$ cat src/rtl/alu_seq_if.sv
// Operand sequencer bus: shared load bus in, registered bundle out.
// Master drives the load side, slave presents the bundle.
interface alu_seq_if #(
  parameter int ANCHO = 4,
  parameter int OPW   = 4
);
  logic [ANCHO-1:0] data_in;
  logic [OPW-1:0]   op_in;
  logic             flag_in;
  logic             load;
  logic             clear;
  logic             ready_in;
  logic [ANCHO-1:0] a_out;
  logic [ANCHO-1:0] b_out;
  logic [OPW-1:0]   op_out;
  logic             flag_out;
  logic             valid_out;
  logic             range_err;
  logic [1:0]       state_out;

  modport master (
    output data_in, op_in, flag_in,
    output load, clear, ready_in,
    input  a_out, b_out, op_out,
    input  flag_out, valid_out,
    input  range_err, state_out
  );

  modport slave (
    input  data_in, op_in, flag_in,
    input  load, clear, ready_in,
    output a_out, b_out, op_out,
    output flag_out, valid_out,
    output range_err, state_out
  );
endinterface

$ cat src/rtl/alu_operand_sequencer.sv
// Loads A, B, op/flag one per load edge from a shared bus,
// then holds the bundle until the ALU takes it.
module alu_operand_sequencer #(
  parameter int ANCHO = 4,
  parameter int OPW   = 4
) (
  input logic   clk,
  input logic   rst_n,
  alu_seq_if.slave io
);

  typedef enum logic [1:0] {
    S_A     = 2'b00,
    S_B     = 2'b01,
    S_OP    = 2'b10,
    S_ISSUE = 2'b11
  } state_t;

  localparam int unsigned W1 = ANCHO + 1;
  localparam logic [ANCHO:0] LIM = W1'(ANCHO);

  state_t           state_q, state_d;
  logic             load_q;
  logic [ANCHO-1:0] a_q, a_d;
  logic [ANCHO-1:0] b_q, b_d;
  logic [OPW-1:0]   op_q, op_d;
  logic             flag_q, flag_d;
  logic             valid_q, valid_d;
  logic             rerr_q, rerr_d;
  logic             load_edge;
  logic [ANCHO:0]   b_ext;

  assign load_edge = io.load & ~load_q;
  assign b_ext     = {1'b0, io.data_in};

  // Next state and bundle capture; clear beats load and handshake
  always_comb begin
    state_d = state_q;
    a_d     = a_q;
    b_d     = b_q;
    op_d    = op_q;
    flag_d  = flag_q;
    valid_d = valid_q;
    rerr_d  = rerr_q;
    if (io.clear) begin
      state_d = S_A;
      a_d     = '0;
      b_d     = '0;
      op_d    = '0;
      flag_d  = 1'b0;
      valid_d = 1'b0;
      rerr_d  = 1'b0;
    end else begin
      unique case (state_q)
        S_A: if (load_edge) begin
          a_d     = io.data_in;
          state_d = S_B;
        end
        S_B: if (load_edge) begin
          b_d     = io.data_in;
          rerr_d  = (b_ext == '0) || (b_ext > LIM);
          state_d = S_OP;
        end
        S_OP: if (load_edge) begin
          op_d    = io.op_in;
          flag_d  = io.flag_in;
          valid_d = 1'b1;
          state_d = S_ISSUE;
        end
        S_ISSUE: if (valid_q && io.ready_in) begin
          valid_d = 1'b0;
          state_d = S_A;
        end
        default: state_d = S_A;
      endcase
    end
  end

  // State, edge-detect history and output registers
  always_ff @(posedge clk or negedge rst_n) begin
    if (!rst_n) begin
      state_q <= S_A;
      load_q  <= 1'b1;
      a_q     <= '0;
      b_q     <= '0;
      op_q    <= '0;
      flag_q  <= 1'b0;
      valid_q <= 1'b0;
      rerr_q  <= 1'b0;
    end else begin
      state_q <= state_d;
      load_q  <= io.load;
      a_q     <= a_d;
      b_q     <= b_d;
      op_q    <= op_d;
      flag_q  <= flag_d;
      valid_q <= valid_d;
      rerr_q  <= rerr_d;
    end
  end

  assign io.a_out     = a_q;
  assign io.b_out     = b_q;
  assign io.op_out    = op_q;
  assign io.flag_out  = flag_q;
  assign io.valid_out = valid_q;
  assign io.range_err = rerr_q;
  assign io.state_out = state_q;

endmodule
$ cat src/flat_wrapper.sv
// flat-port wrapper written by rule: the top's interface ports become plain ports
module alu_operand_sequencer_flat 
#(
  parameter int ANCHO = 4,
  parameter int OPW   = 4
)
  (clk, rst_n, io_data_in, io_op_in, io_flag_in, io_load, io_clear, io_ready_in, io_a_out, io_b_out, io_op_out, io_flag_out, io_valid_out, io_range_err, io_state_out);
  alu_seq_if #(.ANCHO(ANCHO), .OPW(OPW)) io_i ();
  input logic clk;
  input logic rst_n;
  input wire logic [$bits(io_i.data_in)-1:0] io_data_in;
  input wire logic [$bits(io_i.op_in)-1:0] io_op_in;
  input wire logic [$bits(io_i.flag_in)-1:0] io_flag_in;
  input wire logic [$bits(io_i.load)-1:0] io_load;
  input wire logic [$bits(io_i.clear)-1:0] io_clear;
  input wire logic [$bits(io_i.ready_in)-1:0] io_ready_in;
  output wire logic [$bits(io_i.a_out)-1:0] io_a_out;
  output wire logic [$bits(io_i.b_out)-1:0] io_b_out;
  output wire logic [$bits(io_i.op_out)-1:0] io_op_out;
  output wire logic [$bits(io_i.flag_out)-1:0] io_flag_out;
  output wire logic [$bits(io_i.valid_out)-1:0] io_valid_out;
  output wire logic [$bits(io_i.range_err)-1:0] io_range_err;
  output wire logic [$bits(io_i.state_out)-1:0] io_state_out;
  assign io_i.data_in = io_data_in;
  assign io_i.op_in = io_op_in;
  assign io_i.flag_in = io_flag_in;
  assign io_i.load = io_load;
  assign io_i.clear = io_clear;
  assign io_i.ready_in = io_ready_in;
  assign io_a_out = io_i.a_out;
  assign io_b_out = io_i.b_out;
  assign io_op_out = io_i.op_out;
  assign io_flag_out = io_i.flag_out;
  assign io_valid_out = io_i.valid_out;
  assign io_range_err = io_i.range_err;
  assign io_state_out = io_i.state_out;
  alu_operand_sequencer #(.ANCHO(ANCHO), .OPW(OPW)) u_core (.clk(clk), .rst_n(rst_n), .io(io_i));
endmodule
$ cat config.mk
export PLATFORM = ihp-sg13g2
export DESIGN_NAME = alu_operand_sequencer_flat
export DESIGN_NICKNAME = d
export VERILOG_FILES = /design/src/rtl/alu_seq_if.sv /design/src/rtl/alu_operand_sequencer.sv /design/src/flat_wrapper.sv
export SDC_FILE = /design/constraint.sdc
export NUM_CORES = 1
export LEC_CHECK = 0
export BUFFER_PORTS_ARGS = -buffer_cell sg13g2_buf_2
export CORE_UTILIZATION = 25
export CTS_CLUSTER_DIAMETER = 60
export CTS_CLUSTER_SIZE = 4
export DETAILED_ROUTE_END_ITERATION = 8
export SETUP_SLACK_MARGIN = 0.3
export SYNTH_ARGS = -nofsm -noshare
export SYNTH_HDL_FRONTEND = slang
export SYNTH_SLANG_ARGS = --single-unit
$ cat constraint.sdc
create_clock -name clk -period 2.6 [get_ports clk]
set_clock_uncertainty 0.2 [all_clocks]
set_input_delay 0.26 -clock clk [delete_from_list [all_inputs] [get_ports clk]]
set_output_delay 0.26 -clock clk [all_outputs]
set_load 0.1 [all_outputs]
$ cat ihp-sg13g2_excerpts/config.mk
# Some lines of ihp-sg13g2/config.mk
# A value set with ?= is a default, which the design's own settings replace.
export DONT_USE_CELLS += \
sg13g2_lgcp_1 \
sg13g2_sighold \
sg13g2_slgcp_1 \
sg13g2_dfrbp_2
export IO_PLACER_V ?= Metal2
export IO_PLACER_H ?= Metal3
export MIN_ROUTING_LAYER    ?= Metal2
export MAX_ROUTING_LAYER    ?= Metal5
$ cat ihp-sg13g2_excerpts/tech.lef
# Some lines of ihp-sg13g2/lef/sg13g2_tech.lef
LAYER Metal1
  TYPE ROUTING ;
  DIRECTION HORIZONTAL ;
  PITCH 0.42 ;
  WIDTH 0.16 ;
END Metal1
LAYER Metal2
  TYPE ROUTING ;
  DIRECTION VERTICAL ;
  PITCH 0.48 ;
  WIDTH 0.20 ;
END Metal2
LAYER Metal3
  TYPE ROUTING ;
  DIRECTION HORIZONTAL ;
  PITCH 0.42 ;
  WIDTH 0.20 ;
END Metal3
LAYER Metal4
  TYPE ROUTING ;
  DIRECTION VERTICAL ;
  PITCH 0.48 ;
  WIDTH 0.20 ;
END Metal4
LAYER Metal5
  TYPE ROUTING ;
  DIRECTION HORIZONTAL ;
  PITCH 0.42 ;
  WIDTH 0.20 ;
END Metal5
# Some lines of ihp-sg13g2/lef/sg13g2_stdcell.lef
SITE CoreSite
  CLASS CORE ;
  SIZE 0.48 BY 3.78 ;
END CoreSite
$ cat ihp-sg13g2_excerpts/setRC.tcl
# Some lines of ihp-sg13g2/setRC.tcl
# kohm/um and pF/um, for estimates until the routed wires are extracted.
set_layer_rc -layer Metal2 -resistance 2.53519E-03 -capacitance 1.69121E-04
set_layer_rc -layer Metal3 -resistance 1.54329E-03 -capacitance 1.82832E-04
set_layer_rc -layer Metal4 -resistance 6.31424E-04 -capacitance 1.66454E-04
set_layer_rc -layer Metal5 -resistance 6.84051E-04 -capacitance 8.57431E-05
set_wire_rc -signal -resistance 2.07259E-03 -capacitance 1.73072E-04
set_wire_rc -clock -resistance 2.48603E-03 -capacitance 1.44812E-04
$ cat ihp-sg13g2_excerpts/cells.lib
/* An excerpt, not the whole library; the values are those that the flow read. It holds, for a
   selection of cell families, the type with the most total area after synthesis of run 1. It also
   covers part of the worst setup path after layout of run 1. Delay tables are given for some arcs
   of that path, cut to the rows and columns near its slews and loads. Where several tables fit an
   arc's edges, the slowest sets its delay; tables that set no delay on this path are left out.
   Further tables are examples, with their first few index points only. Other cells, attributes and
   tables are omitted. */
/* ihp-sg13g2/lib/sg13g2_stdcell_typ_1p20V_25C.lib */
library (sg13g2_stdcell_typ_1p20V_25C) {
  delay_model : table_lookup;
  capacitive_load_unit (1,pf);
  leakage_power_unit : "1pW";
  time_unit : "1ns";
  voltage_unit : "1V";
  nom_temperature : 25;
  nom_voltage : 1.2;
  operating_conditions (sg13g2_stdcell_typ_1p20V_25C) {
    process : 1;
    temperature : 25;
    voltage : 1.2;
  }
  power_lut_template (POWER_7x7ds1) {
    variable_1 : input_transition_time;
    variable_2 : total_output_net_capacitance;
  }
  lu_table_template (TIMING_DELAY_7x7ds1) {
    variable_1 : input_net_transition;
    variable_2 : total_output_net_capacitance;
  }
  power_lut_template (passive_POWER_7x1ds1) {
    variable_1 : input_transition_time;
  }
  cell (sg13g2_buf_2) {
    area : 9.072;
    pin (X) {
      direction : "output";
      function : "A";
      timing () {
        related_pin : "A";
        timing_sense : positive_unate;
        timing_type : combinational;
        cell_rise (TIMING_DELAY_7x7ds1) {
          index_1 ("0.0186, 0.0966");
          index_2 ("0.001, 0.0468");
          values ( \
            "0.0560683, 0.126202", \
            "0.0935084, 0.164723" \
          );
        }
      }
    }
    pin (A) {
      direction : "input";
      capacitance : 0.00261926;
    }
  }
  cell (sg13g2_dfrbpq_1) {
    area : 48.9888;
    cell_leakage_power : 510.516;
    pin (Q) {
      direction : "output";
      function : "IQ";
    }
    pin (CLK) {
      direction : "input";
      capacitance : 0.00276968;
      internal_power () {
        rise_power (passive_POWER_7x1ds1) {
          index_1 ("0.0186, 0.0966, 0.174");
          values ( \
            "0.0110468, 0.0106605, 0.0106869" \
          );
        }
      }
    }
    pin (D) {
      direction : "input";
      capacitance : 0.00141962;
    }
    pin (RESET_B) {
      direction : "input";
      capacitance : 0.00508666;
    }
    ff (IQ,IQN) {
      clear : "RESET_B'";
      clocked_on : "CLK";
      next_state : "D";
    }
  }
  cell (sg13g2_mux2_1) {
    area : 18.144;
    cell_leakage_power : 246.339;
    pin (X) {
      direction : "output";
      function : "(!S*A0)+(S*A1)";
      timing () {
        related_pin : "S";
        timing_sense : negative_unate;
        timing_type : combinational;
        when : "(A0 * !A1)";
        cell_fall (TIMING_DELAY_7x7ds1) {
          index_1 ("0.174, 0.3294, 0.6408");
          index_2 ("0.001, 0.0234");
          values ( \
            "0.193266, 0.259153", \
            "0.223782, 0.289763", \
            "0.268417, 0.334422" \
          );
        }
      }
      internal_power () {
        related_pin : "S";
        rise_power (POWER_7x7ds1) {
          index_1 ("0.0186, 0.0966");
          index_2 ("0.001, 0.0234");
          values ( \
            "0.00907677, 0.00945737", \
            "0.00898543, 0.00934673" \
          );
        }
      }
    }
    pin (A0) {
      direction : "input";
      capacitance : 0.00278055;
    }
    pin (A1) {
      direction : "input";
      capacitance : 0.00288461;
    }
    pin (S) {
      direction : "input";
      capacitance : 0.00505031;
    }
  }
  cell (sg13g2_nand3b_1) {
    area : 12.7008;
    pin (Y) {
      direction : "output";
      function : "!(!A_N*B*C)";
      timing () {
        related_pin : "C";
        timing_sense : negative_unate;
        timing_type : combinational;
        cell_fall (TIMING_DELAY_7x7ds1) {
          index_1 ("0.0186, 0.0966");
          index_2 ("0.0234, 0.039, 0.0648");
          values ( \
            "0.196311, 0.289526, 0.443685", \
            "0.226951, 0.320666, 0.475036" \
          );
        }
      }
    }
    pin (A_N) {
      direction : "input";
      capacitance : 0.00222256;
    }
    pin (B) {
      direction : "input";
      capacitance : 0.00297309;
    }
    pin (C) {
      direction : "input";
      capacitance : 0.00298984;
    }
  }
  cell (sg13g2_nor2_2) {
    area : 10.8864;
    pin (Y) {
      direction : "output";
      function : "!(A+B)";
      timing () {
        related_pin : "B";
        timing_sense : negative_unate;
        timing_type : combinational;
        cell_rise (TIMING_DELAY_7x7ds1) {
          index_1 ("0.174, 0.3294");
          index_2 ("0.0234, 0.039");
          values ( \
            "0.161613, 0.212425", \
            "0.204997, 0.266687" \
          );
        }
      }
    }
    pin (A) {
      direction : "input";
      capacitance : 0.00580332;
    }
    pin (B) {
      direction : "input";
      capacitance : 0.00560432;
    }
  }
  cell (sg13g2_nor2b_1) {
    area : 9.072;
    cell_leakage_power : 130.258;
    pin (Y) {
      direction : "output";
      function : "!(A+!B_N)";
    }
    pin (A) {
      direction : "input";
      capacitance : 0.00292348;
    }
    pin (B_N) {
      direction : "input";
      capacitance : 0.00226593;
    }
  }
}
The excerpt's cells in the synthesized netlist of run 1
Cells by type
  dfrbpq_1: number 18, area of all instances 881.8 µm²
  mux2_1: number 7, area of all instances 127.0 µm²
  nor2b_1: number 14, area of all instances 127.0 µm²
  nand3b_1: number 1, area of all instances 12.7 µm²
  nor2_2: number 1, area of all instances 10.9 µm²
  buf_2: number 1, area of all instances 9.1 µm²
  types not in the excerpt (18): number 47, area of all instances 460.8 µm²
  all cells: number 89, area of all instances 1629.3 µm²

Worst setup path after layout of run 1, arc by arc
Extracted parasitics: loads include the wires, and delays are computed at the effective capacitance, not at the whole load.
Launch
  path type: input port to flip-flop
  arrival at the input port: 0.2600 ns
Arcs
  dlygate4sd3_1: timing arc A->X, edges rise->rise, wire delay to the input 0.0000 ns, input slew 0.0000 ns, fanout 1, output load 0.0033 pF, cell delay 0.3433 ns
  buf_2: timing arc A->X, edges rise->rise, wire delay to the input 0.0000 ns, input slew 0.0356 ns, fanout 4, output load 0.0160 pF, cell delay 0.0872 ns
  nand3b_1: timing arc C->Y, edges rise->fall, wire delay to the input 0.0002 ns, input slew 0.0433 ns, fanout 6, output load 0.0278 pF, cell delay 0.2325 ns
  nor2_2: timing arc B->Y, edges fall->rise, wire delay to the input 0.0003 ns, input slew 0.2474 ns, fanout 5, output load 0.0340 pF, cell delay 0.2200 ns
  mux2_1: timing arc S->X, edges rise->fall, wire delay to the input 0.0002 ns, input slew 0.1878 ns, fanout 1, output load 0.0030 pF, cell delay 0.2018 ns
End of the path
  arrival time: 1.3456 ns
  data required time: 2.4648 ns
  slack: 1.1192 ns

==> results_dict.tcl, run 1 <==
set metrics [dict create \
    outcome "finished clean" \
    gp_congestion 0.493 \
    finalPower_mw 0.580 \
    drc 0 \
    hold_path_class "input port to flop" \
    finalSetupTns_ps 0 \
    die_h_um 116 \
    rsz0062_at_grt "false" \
    rows 20 \
    path_class "input port to flop" \
    ys_ff_latch 18 \
    syn-num-nets 103 \
    grt_pass1_vias 789 \
    fp.dieW_um 116 \
    power_density_nw_per_um2 297 \
    synth_cells 89 \
    drtPass1Iterations 4 \
    yosysSeqAreaShare_pct 54.1 \
    nWellTaps 0 \
    cp.required_ps 2460 \
    max-vdd-ir-drop_uv 1790 \
    area_delta_synth_final_pct 19.8 \
    postSynthAreaPerCell_um2 18.3 \
    yosysTopAreaCell "dfrbpq_1" \
    synth_top_area_share_pct 54.1 \
    wl_per_cell_um 25.1 \
    grt_max_degree 9 \
    yosys_warnings 1 \
    syn-cell-area_um2 1630 \
    cts_made_buffers 5 \
    drv_fanout 0 \
    antenna_found_initial 0 \
    clock_latency_ps 180 \
    drv_slew 0 \
    max_freq_ghz 0.675 \
    slew_headroom_pct 90.1 \
    tightest_slew_ps 247 \
    worst_ep_arrival_time_ps 1350 \
    start_kind "input port" \
    cts_root_buffer "buf_4" \
    design.die.area_um2 13400 \
    period_needed_ps 1480 \
    hpwl_mm 2.63 \
    cts_buffer_depth 2 \
    grtUsageTotal_pct 3.56 \
    ctsResizeCount 0 \
    io_buffers 30 \
    hold_viol_final 0 \
    layout.nets 141 \
    leakage_nw 262 \
    vias 734 \
    routed_wl_mm 3.18 \
    drive_gt1_share_pct 29.9 \
    cap_viol_max_count 0 \
    ys_top_cells_by_area "dfrbpq_1, mux2_1, nor2b_1, a21oi_1, o21ai_1" \
    dr.first_iter.drc_count 59 \
    grt_overflow 0 \
    core_um2 6060 \
    setup.worst_path.end_class "flop" \
    htree_num_levels 2 \
    postCtsSetupBuffers 0 \
    start_util_pct 26.9 \
    min_period_over_period_pct 57.0 \
    viasPerCell 5.78 \
    cts_tree "built" \
    crit_fanout 6 \
    ys_types 24 \
    ios 31 \
    clkSinkCount 18 \
    ant_nets 0 \
    setup_viol 0 \
    n_antenna_cell 0 \
    grt_pass1_wl_mm 5.23 \
    path_clk_slew_ps 40 \
]
[critical path, cell delays in order]
cell and delay, ps:
dlygate4sd3_1 340, buf_2 90, nand3b_1 230, nor2_2 220, mux2_1 200
[cells in the final DEF, fill, tap and decap left out, drive strengths merged]
cell type    count
nand2b           1
nor2             3
nand3b           1
inv              6
nand3            5
o21ai            7
a221oi           1
and2             2
a21oi            9
nand2            4
or2              1
nor2b           15
xnor2            1
nand4            2
mux2             7
nor3             1
dlygate4sd3      1
a22oi            1
buf             41
dfrbpq          18
[kinds of logic (layout without fill, tap and decap cells)]
kind of cell	after synthesis	count (layout)	synth area share [%]
xor+xnor	1	1	0.891
compound gates	18	18	10.5
simple gates	35	35	19.7
buf+inv	10	48	7.02
mux	7	7	7.80
flops	18	18	54.1
[timing repair]
item,in CTS,in global routing
endpoints found under the setup margin,0,0
endpoints found under the hold margin,0,1
hold buffers,0,1
[worst paths after layout]
path,from,endpoint,slack (ps),cells past startpoint
max,io_load,u_core.io.op_out[3]$_DFFE_PN0P_,1120,5
min,io_data_in[3],u_core.io.b_out[3]$_DFFE_PN0P_,80,3
max reg2reg,u_core.io.state_out[0]$_DFFE_PN0P_,u_core.io.op_out[3]$_DFFE_PN0P_,1360,3
min reg2reg,u_core.io.range_err$_DFFE_PN0P_,u_core.io.range_err$_DFFE_PN0P_,110,2
max in group asynchronous,rst_n,u_core.io.b_out[1]$_DFFE_PN0P_,1820,2
min in group asynchronous,rst_n,u_core.io.flag_out$_DFFE_PN0P_,90,1
[through the flow]
stage,utilization [%],instance area (µm²),setup WS (ps),std cells,hold slack (ps)
2_1_floorplan,-,1630,1230,89,111
3_3_place_gp,30.6,1850,1330,119,103
3_5_place_dp,30.6,1850,1290,119,99.6
4_1_cts,31.9,1940,1350,126,3.20
5_1_grt,32.2,1950,1040,127,86.2
6_report,32.2,1950,1120,127,75.6
[cells in the mapped netlist]
| master | instances |
|---|---|
| buf_8 | 2 |
| a21oi_1 | 9 |
| nand2_1 | 4 |
| a221oi_1 | 1 |
| nor2_2 | 1 |
| nand2b_1 | 1 |
| or2_2 | 1 |
| nor2b_1 | 14 |
| dfrbpq_1 | 18 |
| inv_1 | 4 |
| nand3_1 | 5 |
| nand3b_1 | 1 |
| nor2_1 | 2 |
| mux2_1 | 7 |
| and2_1 | 2 |
| nand4_1 | 2 |
| buf_1 | 1 |
| o21ai_1 | 7 |
| a22oi_1 | 1 |
| xnor2_1 | 1 |
| nor2b_2 | 1 |
| buf_4 | 2 |
| buf_2 | 1 |
| nor3_1 | 1 |
[registers in the layout (all words and copies together), names as in the netlist]
register	cells
u_core.io.valid_out	1
u_core.io.b_out	4
u_core.io.state_out	2
u_core.io.a_out	4
u_core.io.op_out	4
u_core.io.flag_out	1
u_core.load_q	1
u_core.io.range_err	1
[final cells by class]
| cell class | instances | area (µm²) |
|---|---|---|
| fill | 416 | 4110 |
| sequential | 18 | 882 |
| multi-input combinational | 61 | 633 |
| timing repair buffer | 37 | 332 |
| clock buffer | 5 | 72.6 |
| inverter | 4 | 21.8 |
| clock inverter | 2 | 10.9 |
[power breakdown]
part / internal [mW] / total (mW) / switching [mW]
Combinational: 0.0198 / 0.0630 / 0.0432
Clock: 0.0727 / 0.131 / 0.0582
Sequential: 0.382 / 0.386 / 0.00313
Total: 0.475 / 0.580 / 0.105
[per-layer routing]
metal	global-route usage [%]	wire length [µm]
Metal4	0	32
Metal5	0	0
Metal3	5.35	1390
Metal2	9.42	1760
No activity file was read; power rests on OpenSTA's default activity.
==> run 2: changes to the inputs <==
Clock period 2.6 ns to 1.2 ns, I/O delays scaled along.
==> run 2 against run 1 <==
  * The run now ends with hold timing unresolved
  * Clock power up 120%
  * Sequential cell count unchanged
  * Critical path depth down 1
  * Final cell count up 15%
  * Routed wire length up 17%
  * Design area up 24%
  * Count of clock-buffer cells in the layout unchanged
  * Hold slack worse by 96 ps
  * Combinational power rose to 3.0 times the previous value
  * Sequential share of layout area down 8.4 points
  * Utilization up 7.7 points
  * Global-route usage up 0.22 points
  * Largest cell class unchanged
==> results_dict.tcl, run 2 (same netlist as run 1, synthesis figures left out) <==
set metrics [dict create \
    crit_fanout 5 \
    cpPeakStageDelay_ps 190 \
    design.die.area_um2 13400 \
    grt_max_degree 9 \
    final_cell_mix "buf_2, nor2b_1, buf_4, dfrbpq_1, dlygate4sd3_1" \
    cpLargestDelayFamily "simple AND/OR/NAND/NOR gates" \
    slowest_stage "dfrbpq_2" \
    leakage_nw 246 \
    power_switching_share_pct 18.5 \
    slew_headroom_pct 92.4 \
    hold_viol_final 1 \
    violations "hold timing" \
    cp_num_buf_inv 1 \
    drv_slew 0 \
    io_buffers 30 \
    tightest_slew_ps 191 \
    grt_pass1_wl_mm 5.51 \
    grt_pass1_vias 855 \
    layout_commonest_cell "buf_2" \
    wl_metal2_mm 2.09 \
    drtPass1Iterations 4 \
    intPower_mw 1.07 \
    drv_fanout 0 \
    core_um2 6060 \
    clkSinkCount 18 \
    dp_cells 120 \
    start_util_pct 26.9 \
    start_kind "flop" \
    ant_nets 0 \
    hold_path_class "input port to flop" \
    setup_ws_ps 157 \
    fp.dieW_um 116 \
    routed_wl_mm 3.73 \
    finalSetupTns_ps 0 \
    min_period_over_period_pct 86.9 \
    final_cell_area_um2 2420 \
    antenna_found_initial 0 \
    maxUsedRoutingLayer "Metal4" \
    final_cells 146 \
    fin_util_pct 39.9 \
    routed-wl-metal4_um 78 \
    power_density_nw_per_um2 544 \
    setup_viol 0 \
    p_seq_share_pct 63.8 \
    drive_gt1_share_pct 36.3 \
    period_needed_ps 1040 \
    finalPower_mw 1.31 \
    wl_metal3_mm 1.56 \
    worst-r2r-setup-slack_ps 160 \
    rows 20 \
    cts_root_buffer "buf_4" \
    path_class "flop to flop" \
    nFillCells 382 \
    worst_ep_arrival_time_ps 910 \
    cap_viol_max_count 0 \
    worst_hold_slack_ps -20.4 \
    p_comb_share_pct 14.3 \
    ios 31 \
    drc 0 \
    outcome "complete, but fails checks" \
    grt_overflow 0 \
    layout.nets 160 \
    max-vdd-ir-drop_uv 5010 \
    area_delta_synth_final_pct 48.3 \
    netSwitchingPower_mw 0.243 \
    rsz0062_at_grt "true" \
    setup.worst_path.end_class "flop" \
    nWellTaps 0 \
    p_clk_share_pct 21.9 \
    hpwl_mm 2.66 \
    dr.first_iter.drc_count 32 \
    htree_num_levels 2 \
    n_antenna_cell 0 \
    cts_buffer_depth 2 \
    grtUsageTotal_pct 3.78 \
    clock_latency_ps 180 \
    place_ws_ps 130 \
    cts_made_buffers 5 \
    dpl_cell_area_um2 1870 \
    gp_congestion 0.480 \
    vias 812 \
    cts_tree "built" \
    wl_per_cell_um 25.5 \
    cp_cell_sequence "nand3b_1 > nor2_2 > buf_8 > mux2_1" \
    die_h_um 116 \
    max_freq_ghz 0.959 \
    viasPerCell 5.56 \
    path_clk_slew_ps 40 \
    cp.required_ps 1070 \
]
## run 2: cell count changes in the layout (fill, tap and decap cells not counted), moves of 2 or more
| cell | before | now |
|---|---|---|
| buf_1 | 6 | 10 |
| buf_2 | 30 | 16 |
| buf_4 | 5 | 14 |
| buf_8 | 0 | 10 |
| dfrbpq_1 | 18 | 14 |
| dfrbpq_2 | 0 | 4 |
| dlygate4sd3_1 | 1 | 11 |
| nand2_1 | 4 | 2 |
| nand2_2 | 0 | 2 |
## run 2: tightest hold or removal path, delay by kind of cell
kind | cells | cell delay (ps)
xor gates and xnor gates | 1 | 80
AOI/OAI and AO/OA | 1 | 50
buffers and inverters | 1 | 70
## run 2: per-layer routing
layer,global-route usage [%],vias to the layer above
Metal5,0,-
Metal1,-,432
Metal4,0,0
Metal2,9.73,362
Metal3,5.87,18
## run 2: final cells by class
class                      count  area (µm²)  share of cell area (%)
multi-input combinational     61         659                    27.3
clock inverter                 2        10.9                   0.450
timing repair buffer          56         764                    31.6
inverter                       4        21.8                   0.901
clock buffer                   5        72.6                    3.00
sequential                    18         889                    36.8
## run 2: repair_timing
action,4_1_cts,5_1_grt
pin swaps,7,5
hold endpoints to repair,17,2
setup buffers,3,5
hold buffers,9,2
resized for setup,22,13
setup endpoints to repair,32,25
## run 2: final timing paths
path,depth (start not counted),startpoint,endpoint
worst max-delay path,4,u_core.io.state_out[0]$_DFFE_PN0P_,u_core.io.op_out[3]$_DFFE_PN0P_
worst min register to register,2,u_core.io.range_err$_DFFE_PN0P_,u_core.io.range_err$_DFFE_PN0P_
worst max register to register,4,u_core.io.state_out[0]$_DFFE_PN0P_,u_core.io.op_out[3]$_DFFE_PN0P_
min in group asynchronous,2,rst_n,u_core.io.a_out[2]$_DFFE_PN0P_
worst min-delay path,3,io_data_in[2],u_core.io.range_err$_DFFE_PN0P_
max in group asynchronous,2,rst_n,u_core.io.op_out[2]$_DFFE_PN0P_
## run 2: power by group through the flow
stage	sequential [mW]	clock, mW	combinational [mW]
after floorplan	0.892	0	0.0526
after global placement	0.846	0	0.134
after detailed placement	0.846	0	0.136
after CTS	0.837	0.295	0.169
after global routing	0.838	0.321	0.200
final	0.838	0.288	0.188
==> run 3: changes to the inputs <==
Settings changed: CORE_MARGIN set to 22.
==> run 3 against run 2 <==
  * The flow now finishes without violations
  * Hold slack gained 22 ps
  * Routed wire length increased by 1.9%
  * Utilization fell by 1.5 points
  * Final cell count up 1.4%
  * Sequential power is essentially flat
  * Critical path type unchanged
  * Largest power group unchanged
  * Highest routed layer unchanged
==> results_dict.tcl, run 3 (same netlist as run 1, synthesis figures left out) <==
set metrics [dict create \
    slew_headroom_pct 91.1 \
    worst_ep_arrival_time_ps 920 \
    layout.nets 161 \
    cts_root_buffer "buf_4" \
    rsz0062_at_grt "true" \
    hold_path_class "input port to flop" \
    io_buffers 30 \
    cpLargestDelayFamily "flip-flops" \
    dr.first_iter.drc_count 19 \
    routed_wl_mm 3.80 \
    grt_overflow 0 \
    cpPeakStageDelay_ps 190 \
    slowest_stage "dfrbpq_2" \
    finalPower_mw 1.33 \
    ios 31 \
    fp.dieW_um 125 \
    period_needed_ps 1050 \
    area_delta_synth_final_pct 50.8 \
    rows 21 \
    cts_buffer_depth 2 \
    wl_metal2_mm 2.33 \
    start_kind "flop" \
    nWellTaps 0 \
    layout_commonest_cell "buf_2" \
    ant_nets 0 \
    max-vdd-ir-drop_uv 2360 \
    cp_num_buf_inv 2 \
    power_density_nw_per_um2 541 \
    routed-wl-metal4_um 68 \
    cp_cell_sequence "nand3b_1 > buf_1 > nor2_2 > buf_8 > mux2_1" \
    cp.required_ps 1070 \
    min_period_over_period_pct 87.3 \
    drv_slew 0 \
    grt_pass1_wl_mm 5.76 \
    gp_congestion 0.490 \
    leakage_nw 266 \
    setup.worst_path.end_class "flop" \
    cap_viol_max_count 0 \
    core_um2 6400 \
    crit_fanout 5 \
    hold_viol_final 0 \
    wl_per_cell_um 25.7 \
    viasPerCell 5.52 \
    hpwl_mm 2.82 \
    grtUsageTotal_pct 3.53 \
    wl_metal3_mm 1.40 \
    finalSetupTns_ps 0 \
    drtPass1Iterations 4 \
    nFillCells 409 \
    max_freq_ghz 0.955 \
    drc 0 \
    clkSinkCount 18 \
    cts_tree "built" \
    setup_viol 0 \
    outcome "finished clean" \
    n_antenna_cell 0 \
    grt_max_degree 9 \
    htree_num_levels 2 \
    fin_util_pct 38.4 \
    path_class "flop to flop" \
    antenna_found_initial 0 \
    clock_latency_ps 180 \
    grt_pass1_vias 849 \
    cts_made_buffers 5 \
    design.die.area_um2 15600 \
    final_cell_mix "buf_2, nor2b_1, dfrbpq_1" \
    tightest_slew_ps 224 \
    setup_ws_ps 153 \
    die_h_um 125 \
    drv_fanout 0 \
    place_ws_ps 121 \
    drive_gt1_share_pct 34.5 \
    vias 817 \
    start_util_pct 25.5 \
    path_clk_slew_ps 40 \
]
## run 3: through the flow
stage / hold WS (ps) / std cells / cell area [µm²]
floorplan: -29.2 / 89 / 1650
global placement: 60.3 / 121 / 1880
detailed placement: 60.3 / 121 / 1880
CTS: -5.01 / 143 / 2300
global route: 7.54 / 148 / 2460
finish: 1.68 / 148 / 2460
## run 3: worst paths after layout
kind | startpoint | end | slack (ps) | depth (start not counted)
setup / recovery | u_core.io.state_out[0]$_DFFE_PN0P_ | u_core.io.op_out[3]$_DFFE_PN0P_ | 150 | 5
hold / removal | io_data_in[3] | u_core.io.range_err$_DFFE_PN0P_ | 2 | 3
setup reg to reg | u_core.io.state_out[0]$_DFFE_PN0P_ | u_core.io.op_out[3]$_DFFE_PN0P_ | 150 | 5
hold reg to reg | u_core.io.b_out[3]$_DFFE_PN0P_ | u_core.io.b_out[3]$_DFFE_PN0P_ | 110 | 2
max in group asynchronous | rst_n | u_core.io.op_out[1]$_DFFE_PN0P_ | 450 | 2
min in group asynchronous | rst_n | u_core.io.a_out[3]$_DFFE_PN0P_ | 150 | 2
## run 3: final cells by class
cell class / count / area [µm²] / share of cell area (%)
clock inverter: 2 / 10.9 / 0.443
clock buffer: 6 / 79.8 / 3.25
inverter: 4 / 21.8 / 0.886
timing repair buffer: 57 / 807 / 32.9
multi-input combinational: 61 / 648 / 26.4
sequential: 18 / 889 / 36.2
## run 3: worst register-to-register path: stages (launching register included)
cell and delay [ps]:
dfrbpq_2 190, nand3b_1 130, buf_1 100, nor2_2 60, buf_8 90, mux2_1 160
## run 3: routing by layer
layer | up-vias | GRT usage, % | share of wire (%)
Metal5 | - | 0 | 0
Metal4 | 0 | 0 | 1.8
Metal3 | 14 | 4.61 | 37
Metal2 | 369 | 10.2 | 61
Metal1 | 434 | - | -
## run 3: power breakdown
part / internal, mW / switching [mW]
clock: 0.167 / 0.134
sequential: 0.830 / 0.00740
combinational: 0.0860 / 0.103
total: 1.08 / 0.244
## run 3: what timing repair did
| action | CTS | global route |
|---|---|---|
| pin swaps | 6 | 6 |
| cloned | 0 | 0 |
| resized for setup | 22 | 14 |
| hold endpoints to repair | 15 | 0 |
| hold buffers | 12 | 0 |
| endpoints found under the setup margin | 33 | 29 |
| setup buffers | 2 | 5 |
